--- config.mk ---
export PLATFORM = ihp-sg13g2
export DESIGN_NAME = car_collision_scanner
export DESIGN_NICKNAME = d
export VERILOG_FILES = /design/src/rtl/road_fighter_pkg.sv /design/src/rtl/aabb_overlap.sv /design/src/rtl/car_collision_scanner.sv
export SDC_FILE = /design/constraint.sdc
export NUM_CORES = 1
export LEC_CHECK = 0
export BUFFER_PORTS_ARGS = -buffer_cell sg13g2_buf_4
export CORE_UTILIZATION = 63
export CTS_CLUSTER_SIZE = 6
export DETAILED_ROUTE_END_ITERATION = 16
export GPL_ROUTABILITY_DRIVEN = 1
export GPL_TIMING_DRIVEN = 0
export PLACE_DENSITY = 0.94
export SYNTH_ARGS = -nofsm -noshare
export SYNTH_HDL_FRONTEND = slang
export SYNTH_SLANG_ARGS = --single-unit
--- constraint.sdc ---
create_clock -name clk -period 4.2 [get_ports clk]
set_clock_uncertainty 0.2 [all_clocks]
set_input_delay 0.84 -clock clk [delete_from_list [all_inputs] [get_ports clk]]
set_output_delay 0.84 -clock clk [all_outputs]
set_load 0.005 [all_outputs]
--- src/rtl/road_fighter_pkg.sv ---
// Shared object-record types, field indices and scanner FSM states.
// Pure declarations; no logic, no latency, no flow control.
package road_fighter_pkg;

    typedef logic [0:4][0:10] obj_state_t;

    localparam int F_IMG    = 0;
    localparam int F_X      = 1;
    localparam int F_Y      = 2;
    localparam int F_W      = 3;
    localparam int F_H      = 4;
    localparam int SCREEN_H = 480;

    typedef enum logic [1:0] {
        IDLE   = 2'd0,
        SCAN   = 2'd1,
        REPORT = 2'd2
    } scan_state_t;

endpackage

--- src/rtl/aabb_overlap.sv ---
// Axis-aligned bounding-box overlap test between two object records.
// Combinational, zero latency; no flow control.
module aabb_overlap
    import road_fighter_pkg::*;
(
    input  obj_state_t a,
    input  obj_state_t b,
    output logic       hit
);

    logic [11:0] w_ax, w_ay, w_aw, w_ah;
    logic [11:0] w_bx, w_by, w_bw, w_bh;
    logic        w_active;
    logic        w_nonzero;
    logic        w_x_ovl;
    logic        w_y_ovl;

    // Zero-extend to 12 bits so x+width never wraps.
    assign w_ax = {1'b0, a[F_X]};
    assign w_ay = {1'b0, a[F_Y]};
    assign w_aw = {1'b0, a[F_W]};
    assign w_ah = {1'b0, a[F_H]};
    assign w_bx = {1'b0, b[F_X]};
    assign w_by = {1'b0, b[F_Y]};
    assign w_bw = {1'b0, b[F_W]};
    assign w_bh = {1'b0, b[F_H]};

    assign w_active  = (a[F_IMG] != '0) && (b[F_IMG] != '0);
    // Strict compares alone would still let a zero-size box sit inside the other one.
    assign w_nonzero = (w_aw != '0) && (w_ah != '0) && (w_bw != '0) && (w_bh != '0);

    assign w_x_ovl = (w_ax < (w_bx + w_bw)) && (w_bx < (w_ax + w_aw));
    assign w_y_ovl = (w_ay < (w_by + w_bh)) && (w_by < (w_ay + w_ah));

    assign hit = w_active && w_nonzero && w_x_ovl && w_y_ovl;

endmodule

--- src/rtl/car_collision_scanner.sv ---
// Snapshots player + NUM_AI car records on frame_start and tests one car per clock.
// scan_done NUM_AI+1 cycles after frame_start; no backpressure, a new frame_start restarts.
module car_collision_scanner
    import road_fighter_pkg::*;
#(
    parameter int NUM_AI = 3,
    parameter int IDX_W  = 3
) (
    input  logic                            clk,
    input  logic                            resetN,
    input  logic                            frame_start,
    input  logic [0:4][0:10]                player_state,
    input  logic [0:NUM_AI-1][0:4][0:10]    ai_states,
    output logic                            busy,
    output logic                            scan_done,
    output logic                            collision,
    output logic [IDX_W-1:0]                collision_idx,
    output logic [NUM_AI-1:0]               collision_mask
);

    scan_state_t                     r_state;
    scan_state_t                     w_next_state;

    obj_state_t                      r_player;
    logic [0:NUM_AI-1][0:4][0:10]    r_ai;
    logic [NUM_AI-1:0]               r_work;
    logic [IDX_W-1:0]                r_idx;

    logic                            r_busy;
    logic                            r_scan_done;
    logic                            r_collision;
    logic [IDX_W-1:0]                r_collision_idx;
    logic [NUM_AI-1:0]               r_collision_mask;

    obj_state_t                      w_car;
    logic                            w_hit;
    logic                            w_last;
    logic [IDX_W-1:0]                w_lowest;

    assign w_last = (r_idx == IDX_W'(NUM_AI - 1));

    always_ff @(posedge clk) begin
        if (!resetN) begin
            r_state <= IDLE;
        end else begin
            r_state <= w_next_state;
        end
    end

    always_comb begin
        w_next_state = r_state;
        case (r_state)
            IDLE:    w_next_state = IDLE;
            SCAN:    if (w_last) w_next_state = REPORT;
            REPORT:  w_next_state = IDLE;
            default: w_next_state = IDLE;
        endcase
        // A new frame always wins: aborts a scan, or follows a REPORT directly.
        if (frame_start) begin
            w_next_state = SCAN;
        end
    end

    always_comb begin
        w_car = '0;
        for (int i = 0; i < NUM_AI; i++) begin
            if (r_idx == IDX_W'(i)) begin
                w_car = r_ai[i];
            end
        end
    end

    always_comb begin
        w_lowest = '0;
        for (int i = NUM_AI - 1; i >= 0; i--) begin
            if (r_work[i]) begin
                w_lowest = IDX_W'(i);
            end
        end
    end

    aabb_overlap u_aabb_overlap (
        .a   (r_player),
        .b   (w_car),
        .hit (w_hit)
    );

    always_ff @(posedge clk) begin
        if (!resetN) begin
            r_player         <= '0;
            r_ai             <= '0;
            r_work           <= '0;
            r_idx            <= '0;
            r_busy           <= 1'b0;
            r_scan_done      <= 1'b0;
            r_collision      <= 1'b0;
            r_collision_idx  <= '0;
            r_collision_mask <= '0;
        end else begin
            r_scan_done <= 1'b0;
            r_collision <= 1'b0;

            if (r_state == SCAN) begin
                for (int i = 0; i < NUM_AI; i++) begin
                    if (r_idx == IDX_W'(i)) begin
                        r_work[i] <= w_hit;
                    end
                end
                if (!w_last) begin
                    r_idx <= r_idx + 1'b1;
                end
            end

            if (r_state == REPORT) begin
                r_scan_done      <= 1'b1;
                r_collision      <= |r_work;
                r_collision_mask <= r_work;
                r_collision_idx  <= w_lowest;
                r_busy           <= 1'b0;
            end

            // Placed last so a restart overrides the scan/report updates above.
            if (frame_start) begin
                r_player <= player_state;
                r_ai     <= ai_states;
                r_work   <= '0;
                r_idx    <= '0;
                r_busy   <= 1'b1;
            end
        end
    end

    assign busy           = r_busy;
    assign scan_done      = r_scan_done;
    assign collision      = r_collision;
    assign collision_idx  = r_collision_idx;
    assign collision_mask = r_collision_mask;

endmodule

# [Word level (Yosys, flattened, before mapping)]
# Index checks and enable logic that the tools add are counted.
[word_totals] elab_cells=85 out_inout_bits=9 register_bits=237
[classes] n_mux=12 n_eq_ne=5 addsub=5 n_reduce_logical=25 magnitude_cmp=4 bitwise_logic=3
[op_table] cell="$mux W55" count=3
[op_table] cell="$add A11 B11 Y12" count=4
[op_table] cell="$lt A11 B12 Y1" count=4
[op_table] cell="$reduce_bool A12 Y1" count=4
[op_table] cell="$reduce_bool A11 Y1" count=2
[op_table] cell="$reduce_and A2 Y1" count=5
[op_table] cell="$logic_and A1 B1 Y1" count=9
[op_table] cell="$mux W1" count=6
[op_table] cell="$mux W3" count=2
[op_table] cell="$reduce_or A3 Y1" count=2
[op_table] cell="$add A3 B1 Y3 const B" count=1
[op_table] cell="$eq A3 B1 Y1 const B" count=1
[op_table] cell="$eq A3 B2 Y1 const B" count=1
[op_table] cell="$logic_not A3 Y1" count=1
[op_table] cell="$ne A3 B3 Y1 const B" count=1
[op_table] cell="$not A1 Y1" count=3
[op_table] cell="$eq A2 B1 Y1 const B" count=1
[op_table] cell="$eq A2 B2 Y1 const B" count=1
[op_table] cell="$mux W2" count=1
[op_table] cell="$reduce_bool A2 Y1" count=1
[op_table] cell="$reduce_or A2 Y1" count=1

# [Logic depth before layout (Yosys ltp)]
# Gate-level depths: netlist (run 1).
[logic_depth] depth_word=10 mapped_depth=20

# [By module]
# A second synthesis (run 1) with hierarchy kept.
[unflattened] hier_cells=1848 area_unflattened_um2=27224.4
[modules_own_cells] module="car_collision_scanner" cells_each=1227 area_per_inst_um2=20927.2 instances=1
[modules_own_cells] module="aabb_overlap" cells_each=621 area_per_inst_um2=6297.2 instances=1

# [Worst setup path after synthesis (run 1)]
# OpenSTA, ideal clock, no wires.
[synth_timing] path_type="register to register" startpoint="reg r_idx[1]" endpoint="reg r_work[1]" setup_ns=0.125 path_stages_with_launch=19 path_buffers=4 t_arrival_ns=2.150 path_slack_ns=1.725 cell_sequence="dfrbpq_1 -> buf_16 -> mux2_2 -> a22oi_1 -> buf_8 -> a221oi_1 -> buf_8 -> nor4_1 -> nor2_2 -> nor3_2 -> o21ai_1 -> buf_4 -> xor2_1 -> a22oi_1 -> nand4_1 -> a221oi_1 -> and2_2 -> nand3_1 -> a21oi_2"
[synth_via] elab_chain_len=10 word_cells_on_any_way=24 cone_classes="2 x add/sub; 4 x order compare; 2 x eq/ne; 3 x mux; 13 x reduce/logical"
[synth_rtl] item="start: declaration" line="car_collision_scanner.sv:27" source="logic [IDX_W-1:0] r_idx;"
[synth_rtl] item="start signal: assignment" line="car_collision_scanner.sv:110" source="r_idx <= r_idx + 1'b1;"
[synth_rtl] item="branches (longest 10 deep; another with $add A11 B11 Y12)"
[synth_rtl] item="end signal: indexed assignment" line="car_collision_scanner.sv:106" source="r_work[i] <= w_hit;"
[synth_rtl] item="end: declaration" line="car_collision_scanner.sv:26" source="logic [NUM_AI-1:0] r_work;"
# Parallel ways; which one is timed is not known.
# A chain may end at the register's enable or synchronous reset.

# [Worst setup path in the final report (run 1)]
[layout_timing] startpoint="reg r_idx[1]" endpoint="reg r_work[2]"
# Same word-level chain as after synthesis.

==> metrics.md, run 1 <==
| Metric | Value |
|---|---|
| Status | `complete, no violations` |
| Worst-path clk slew | `roughly 0.020 ns` |
| Final setup violation count | `0` |
| Relative slew slack | `between 80% and 90%` |
| Hpwl dp | `slightly below 60,000 µm` |
| Cts hold-fix bufs | `0` |
| Leading area contributor after synthesis | `dfrbpq_1` |
| Worst setup SP type | `flip-flop` |
| H-tree Lvls | `3` |
| Proportion of layout cells with a drive suffix above 1 | `roughly 15%` |
| Achievable frequency | `249.8 MHz` |
| Clk buf depth | `3` |
| Post-synthesis mux area share | `around 3.2%` |
| Global Route Usage Sum | `between 10% and 20%` |
| P_int | `approximately 0.005 W` |
| Cell variety after synth | `42` |
| Synth Instances | `around 1.9k` |
| Hold Fails Final Rpt | `0` |
| Vias in the first global route | `16.11k` |
| Antenna violations before repair | `0` |
| Synth top area cells | `dfrbpq_1 42%, nand2_1 14%, a21oi_1 8.8%` |
| Core Box Area | `between 40,000 and 50,000 µm²` |
| Seq pwr share | `roughly half` |
| Final min period | `between 4 and 5 ns` |
| Die Width | `between 200 and 250 µm` |
| Setup TNS | `0 ns` |
| Comb power frac | `12.4%` |
| Leading cell types by count after synthesis | `508 x nand2_1, 263 x a21oi_1, 236 x dfrbpq_1, 143 x buf_1, 85 x nor2_1` |
| TritonRoute pass-1 iters | `5` |
| Class of the most critical setup path | `reg -> reg` |
| Count of pins over their slew limit | `0` |
| Final #Nets | `about 2.8k` |
| Area of the multi-input gates | `13,290 µm²` |
| Routed len/inst | `between 30 and 40 µm` |
| CTS root buffer | `buf_8` |
| Max IR drop VDD | `approximately 3.3 mV` |
| Setup crit start | `r_idx[1]` |
| DIE AREA | `between 50,000 and 60,000 µm²` |
| CTS tree | `built` |
| Final worst-path cycle share | `a little over nine tenths` |
| Slew @ Worst Pin | `just under 0.4 ns` |
| Complex-gate fraction of the synthesized area | `approximately 17%` |
| Top-count cell post-synth | `nand2_1` |
| Worst path required time | `approximately 4.2 ns` |
| Syn-to-layout area delta | `28.81%` |
| Yosys top cell area share | `between 40% and 50%` |
| Seq. cell area | `11,560 µm²` |
| Initial Util | `~64%` |
| Ys flop type | `dfrbpq_1` |
| Via count | `between 15k and 20k` |
| N_diodes | `0` |
| Leakage Power | `roughly 750 nW` |
| CTS Sinks | `236` |
| Crit. End Element | `flip-flop` |
| PortBufs | `228` |
| DR iter-0 viols | `1,689` |
| Max-fanout violation count | `0` |
| Cells after DPL | `between 2k and 2.5k` |
| HP Start | `r_ai[163]` |
| Worst hold path class | `reg -> reg` |
| Largest family of logic cells by synthesized area | `simple AND/OR/NAND/NOR gates` |
| Max Cap Violations | `0` |
| Total gr overflow | `0` |
| Syn Std Cell Area | `about 27,000 µm²` |
| Switching share of power | `19.86%` |
| Worst Path Max Fanout | `8` |
| Pwr per Cell Area | `179.3 nW/µm²` |
| N_taps | `0` |
| Clock Latency Late Sink | `slightly above 0.3 ns` |
| Xor/xnor cell area share of the yosys netlist | `roughly 3.5%` |
| Total Power | `0.006295 W` |
| Syn avg cell area | `14.25 µm²` |
| RSZ-0062 raised after global routing | `false` |
| Pin count of the biggest net entering global routing | `11` |
| Ports | `232` |
| Post-synthesis sequential area ratio | `a little over two fifths` |
| Finished Layout Cells | `2,535` |
| WL final | `about 79,000 µm` |
| Worst Hold Margin | `between 0.1 and 0.15 ns` |
| Worst EP arrival | `between 3 and 4 ns` |
| FP Rows | `54` |
| Worst R2R Start | `r_idx[1]` |
| Gpl congestion | `between 0.5 and 0.6` |
| Synth Warn # | `1` |
| # Post-CTS Setup Buffers | `0` |
| Filler cells | `1,490` |
| TritonCTS Buffers | `just under 50` |
| Sw power | `~0.0013 W` |
| Simple-Gate Fraction of Synth Area | `roughly a quarter` |
| Clock power share | `a little over a third` |
| Post-CTS sizing | `0` |
| Yosys reg bits | `approximately 240` |
| # DRC | `0` |
| Die height | `243.0 µm` |
| Via-to-Cell Ratio | `6.586` |
| First-pass GRT wire length | `approximately 120,000 µm` |
| DRT antenna net count | `0` |
state kept, by name, indices dropped and copies added, names as in the netlist:
name,count
scan_done,1
collision_mask,3
collision,1
busy,1
r_ai,165
collision_idx,2
r_idx,3
r_work,3
r_player,55
r_state,2
power by group through the flow:
stage	Clock, W	Combinational, W	Sequential, W
finish	0.00230	0.000780	0.00322
CTS	0.00228	0.000753	0.00322
global route	0.00237	0.000841	0.00322
floorplan	0	0.000455	0.00322
global placement	0	0.000676	0.00323
detailed placement	0	0.000730	0.00323
final cells by class:
cell class,count,area share (%)
Buffer,221,6.279
Clock buffer,49,5.773
Clock inverter,1,0.03101
Inverter,34,0.5323
Multi-Input combinational cell,1419,37.85
Sequential cell,236,32.93
Tie cell,237,4.899
Timing Repair Buffer,338,11.71
layout by cell type (no fill, tap or decap), types with 22 or more instances in the layout:
cell type	instances
nand2_1	508
a21oi_1	263
buf_1	252
buf_4	247
dfrbpq_1	236
tiehi	236
nor2_1	85
o21ai_1	77
a22oi_1	62
xnor2_1	47
mux2_1	47
buf_16	43
buf_2	40
inv_1	33
nand3_1	33
nor4_1	33
nor3_1	32
nor2b_1	29
a21o_1	28
a221oi_1	28
buf_8	26
or2_1	22
cells by family (layout without fill, tap and decap cells):
logic type                count (synthesis)  count (layout)
and+or+nand+nor                         842             842
AOI/OAI and AO/OA                       463             463
buffers and inverters                   255             643
DFF                                     236             236
xor gates and xnor gates                 66              66
muxes                                    48              48
other                                     2             237
worst paths after layout:
kind               endpoint  slack (ns)  depth (start not counted)
setup / recovery  r_work[2]        0.20                         23
hold / removal    r_ai[163]        0.11                          2
setup reg to reg  r_work[2]        0.20                         23
hold reg to reg   r_ai[163]        0.11                          2
critical path, stage by stage, from the launching register on:
cell and delay (ns):
dfrbpq_1 0.22, buf_16 0.11, buf_8 0.08, buf_2 0.18
buf_8 0.12, buf_1 0.23, buf_8 0.15, buf_1 0.26
buf_4 0.19, buf_1 0.25, nand3_1 0.18, a21o_1 0.16
buf_1 0.13, nand4_1 0.07, nor4_1 0.09, a221oi_1 0.16
nand2_1 0.09, a221oi_1 0.11, nand4_1 0.16, or4_1 0.26
a221oi_1 0.10, and2_2 0.19, nand2_2 0.07, o21ai_1 0.10
metal layers:
| layer | GRT usage, % | vias up | routed length, µm |
|---|---|---|---|
| Metal1 | - | 7657 | - |
| Metal5 | 0 | - | 179 |
| Metal3 | 24.88 | 1380 | 31780 |
| Metal2 | 43.89 | 7628 | 36720 |
| Metal4 | 3.872 | 30 | 10800 |
stage by stage:
| stage | util [%] | setup slack, ns | area [µm²] |
|---|---|---|---|
| detailed placement | 78.07 | 0.2156 | 33050 |
| floorplan | - | 1.725 | 28960 |
| CTS | 82.89 | 0.1613 | 35080 |
| global route | 82.94 | 0.02721 | 35110 |
| finish | 82.94 | 0.1964 | 35110 |
| global placement | 76.24 | 1.422 | 32270 |
No activity file was read; power rests on OpenSTA's default activity.
==> inputs of run 2 (changes only) <==
--- a/config.mk
+++ b/config.mk
@@ -6,12 +6,14 @@
 export NUM_CORES = 1
 export LEC_CHECK = 0
 export BUFFER_PORTS_ARGS = -buffer_cell sg13g2_buf_4
-export CORE_UTILIZATION = 63
+export CORE_UTILIZATION = 60
 export CTS_CLUSTER_SIZE = 6
 export DETAILED_ROUTE_END_ITERATION = 16
 export GPL_ROUTABILITY_DRIVEN = 1
 export GPL_TIMING_DRIVEN = 0
-export PLACE_DENSITY = 0.94
+export PLACE_DENSITY = 0.9
+export RECOVER_POWER = 50
+export REMOVE_ABC_BUFFERS = 1
 export SYNTH_ARGS = -nofsm -noshare
 export SYNTH_HDL_FRONTEND = slang
 export SYNTH_SLANG_ARGS = --single-unit
==> run 2 against run 1 <==
Via count down 12%. Clock power about the same. Combinational power down 15%. Final cell count down 5.7%. Maximum frequency up 2.8%.
==> metrics.md, run 2 (synthesis gave the netlist of run 1 again) <==
| Metric | Value |
|---|---|
| R2R Setup Slk | `slightly above 0.3 ns` |
| Syn-to-layout area delta | `22.80%` |
| Final min period | `slightly below 4 ns` |
| Initial Util | `around three fifths` |
| Antenna violations before repair | `0` |
| Crit. End Element | `flip-flop` |
| Clock Latency Late Sink | `around 0.31 ns` |
| DIE AREA | `61,570 µm²` |
| Via count | `14.71k` |
| Commonest non-fill, non-tap cell in the layout | `nand2_1` |
| RSZ-0062 raised after global routing | `false` |
| Final worst-path setup slack | `around 0.31 ns` |
| Reg2Reg Capture Point | `r_work[1]` |
| CTS root buffer | `buf_8` |
| Max IR drop VDD | `3.272 mV` |
| Max Cap Violations | `0` |
| Routed len/inst | `between 20 and 30 µm` |
| # DRC | `0` |
| N_diodes | `0` |
| Achievable frequency | `approximately 260 MHz` |
| Cell depth of the worst hold path | `2` |
| Leakage Power | `approximately 950 nW` |
| Most frequent cells in the layout | `508 x nand2_1, 263 x a21oi_1, 236 x dfrbpq_1, 236 x tiehi, 220 x buf_4` |
| Slew @ Worst Pin | `roughly 0.45 ns` |
| Pwr per Cell Area | `between 150 and 200 nW/µm²` |
| Clk buf depth | `3` |
| Core Box Area | `approximately 45,000 µm²` |
| Worst path required time | `between 4 and 5 ns` |
| Hpwl dp | `between 50,000 and 60,000 µm` |
| Filler cells | `between 1.5k and 2k` |
| WL final | `63,520 µm` |
| Finished Layout Cells | `approximately 2.4k` |
| Worst EP arrival | `3.87 ns` |
| Vias in the first global route | `about 14k` |
| CTS Sinks | `236` |
| Worst Path Max Fanout | `8` |
| H-tree Lvls | `3` |
| Hold Fails Final Rpt | `0` |
| Utilization after layout | `74.36%` |
| Relative slew slack | `between 80% and 90%` |
| N_taps | `0` |
| Worst hold path class | `reg -> reg` |
| Final setup violation count | `0` |
| Largest regs | `r_ai (165), r_player (55)` |
| Setup crit start | `r_idx[2]` |
| Global Route Usage Sum | `between 10% and 20%` |
| R2R depth | `18` |
| Status | `complete, no violations` |
| PortBufs | `230` |
| Die Width | `between 200 and 250 µm` |
| First-pass GRT wire length | `97,030 µm` |
| CTS tree | `built` |
| DP Worst Slack | `roughly 0.34 ns` |
| Worst R2R Start | `r_idx[2]` |
| Final worst-path cycle share | `just over 90%` |
| Max-fanout violation count | `0` |
| Crit path to | `r_work[1]` |
| Reg with most FFs | `r_ai` |
| TritonCTS Buffers | `49` |
| Ports | `232` |
| Gpl congestion | `between 0.5 and 0.6` |
| FP Rows | `56` |
| Cts hold-fix bufs | `0` |
| Die height | `between 200 and 250 µm` |
| Total gr overflow | `0` |
| Count of pins over their slew limit | `0` |
| Max reg flops | `165` |
| DRT antenna net count | `0` |
| Via-to-Cell Ratio | `6.152` |
| DR iter-0 viols | `approximately 1.1k` |
| Worst-path clk slew | `approximately 0.020 ns` |
| Final #Nets | `2,615` |
| Class of the most critical setup path | `reg -> reg` |
| Cells after DPL | `about 2.3k` |
| Proportion of layout cells with a drive suffix above 1 | `roughly 12%` |
| Worst setup SP type | `flip-flop` |
| TritonRoute pass-1 iters | `5` |
| Pin count of the biggest net entering global routing | `9` |
run 2: changes by cell type in the layout (fill, tap and decap cells not counted), sizes merged:
| cell | delta |
|---|---|
| dlygate4sd2 | +9 |
| buf | -153 |
run 2: per-stage QoR:
step	TNS, ns	power [W]	area (µm²)	hold WS (ns)
6_report	0	0.006161	33470	0.09796
5_1_grt	0	0.006326	33470	0.1145
4_1_cts	0	0.006149	33460	0.1001
3_5_place_dp	0	0.003892	31420	0.09282
3_3_place_gp	-336.47	0.003885	30090	0.08884
2_1_floorplan	0	0.003633	26760	0.07831
run 2: area by class of cell:
cell class,count,area [µm²],share of cell area (%)
clock buffer,49,2027,6.056
clock inverter,1,10.89,0.03253
inverter,34,186.9,0.5584
multi-input combinational,1419,13290,39.70
sequential,236,11560,34.54
tie,237,1720,5.139
timing repair buffer,415,4676,13.97
run 2: repair_timing:
item,in CTS,in global routing
endpoints found under the setup margin,0,3
gates resized for setup,0,1
setup buffers,0,2
run 2: how the worst min path moves through the flow:
stage | end | from
after floorplan | r_ai[104] | r_ai[104]
after global placement | r_ai[104] | r_ai[104]
after detailed placement | r_ai[87] | r_ai[87]
after CTS | r_ai[87] | r_ai[87]
after global routing | r_ai[125] | r_ai[125]
final | collision_idx[0] | collision_idx[0]
run 2: power breakdown:
part,switching (W),internal (W),total [W]
clock,0.000732,0.00154,0.00227
sequential,0.0000528,0.00317,0.00323
combinational,0.000371,0.000295,0.000666
run 2: metal layers:
layer / global-route usage, % / routed length [µm] / vias to the layer above / share of wire [%]
Metal2: 33.71 / 31670 / 6663 / 50
Metal4: 1.104 / 4943 / 10 / 7.8
Metal3: 20.03 / 26870 / 682 / 42
Metal5: 0 / 34 / - / 0.054
Metal1: - / - / 7354 / -
run 2: worst max-delay path: stages (launching register included):
cell	delay [ns]
dfrbpq_1	0.18
buf_1	0.16
buf_1	0.20
nor2_2	0.12
buf_1	0.25
buf_1	0.28
a22oi_1	0.31
a221oi_1	0.38
o21ai_1	0.27
a21oi_2	0.17
nor3_2	0.08
o21ai_1	0.25
mux2_1	0.22
a221oi_1	0.18
nor3_1	0.08
a221oi_1	0.14
and2_2	0.14
nand3_1	0.09
a21oi_2	0.07
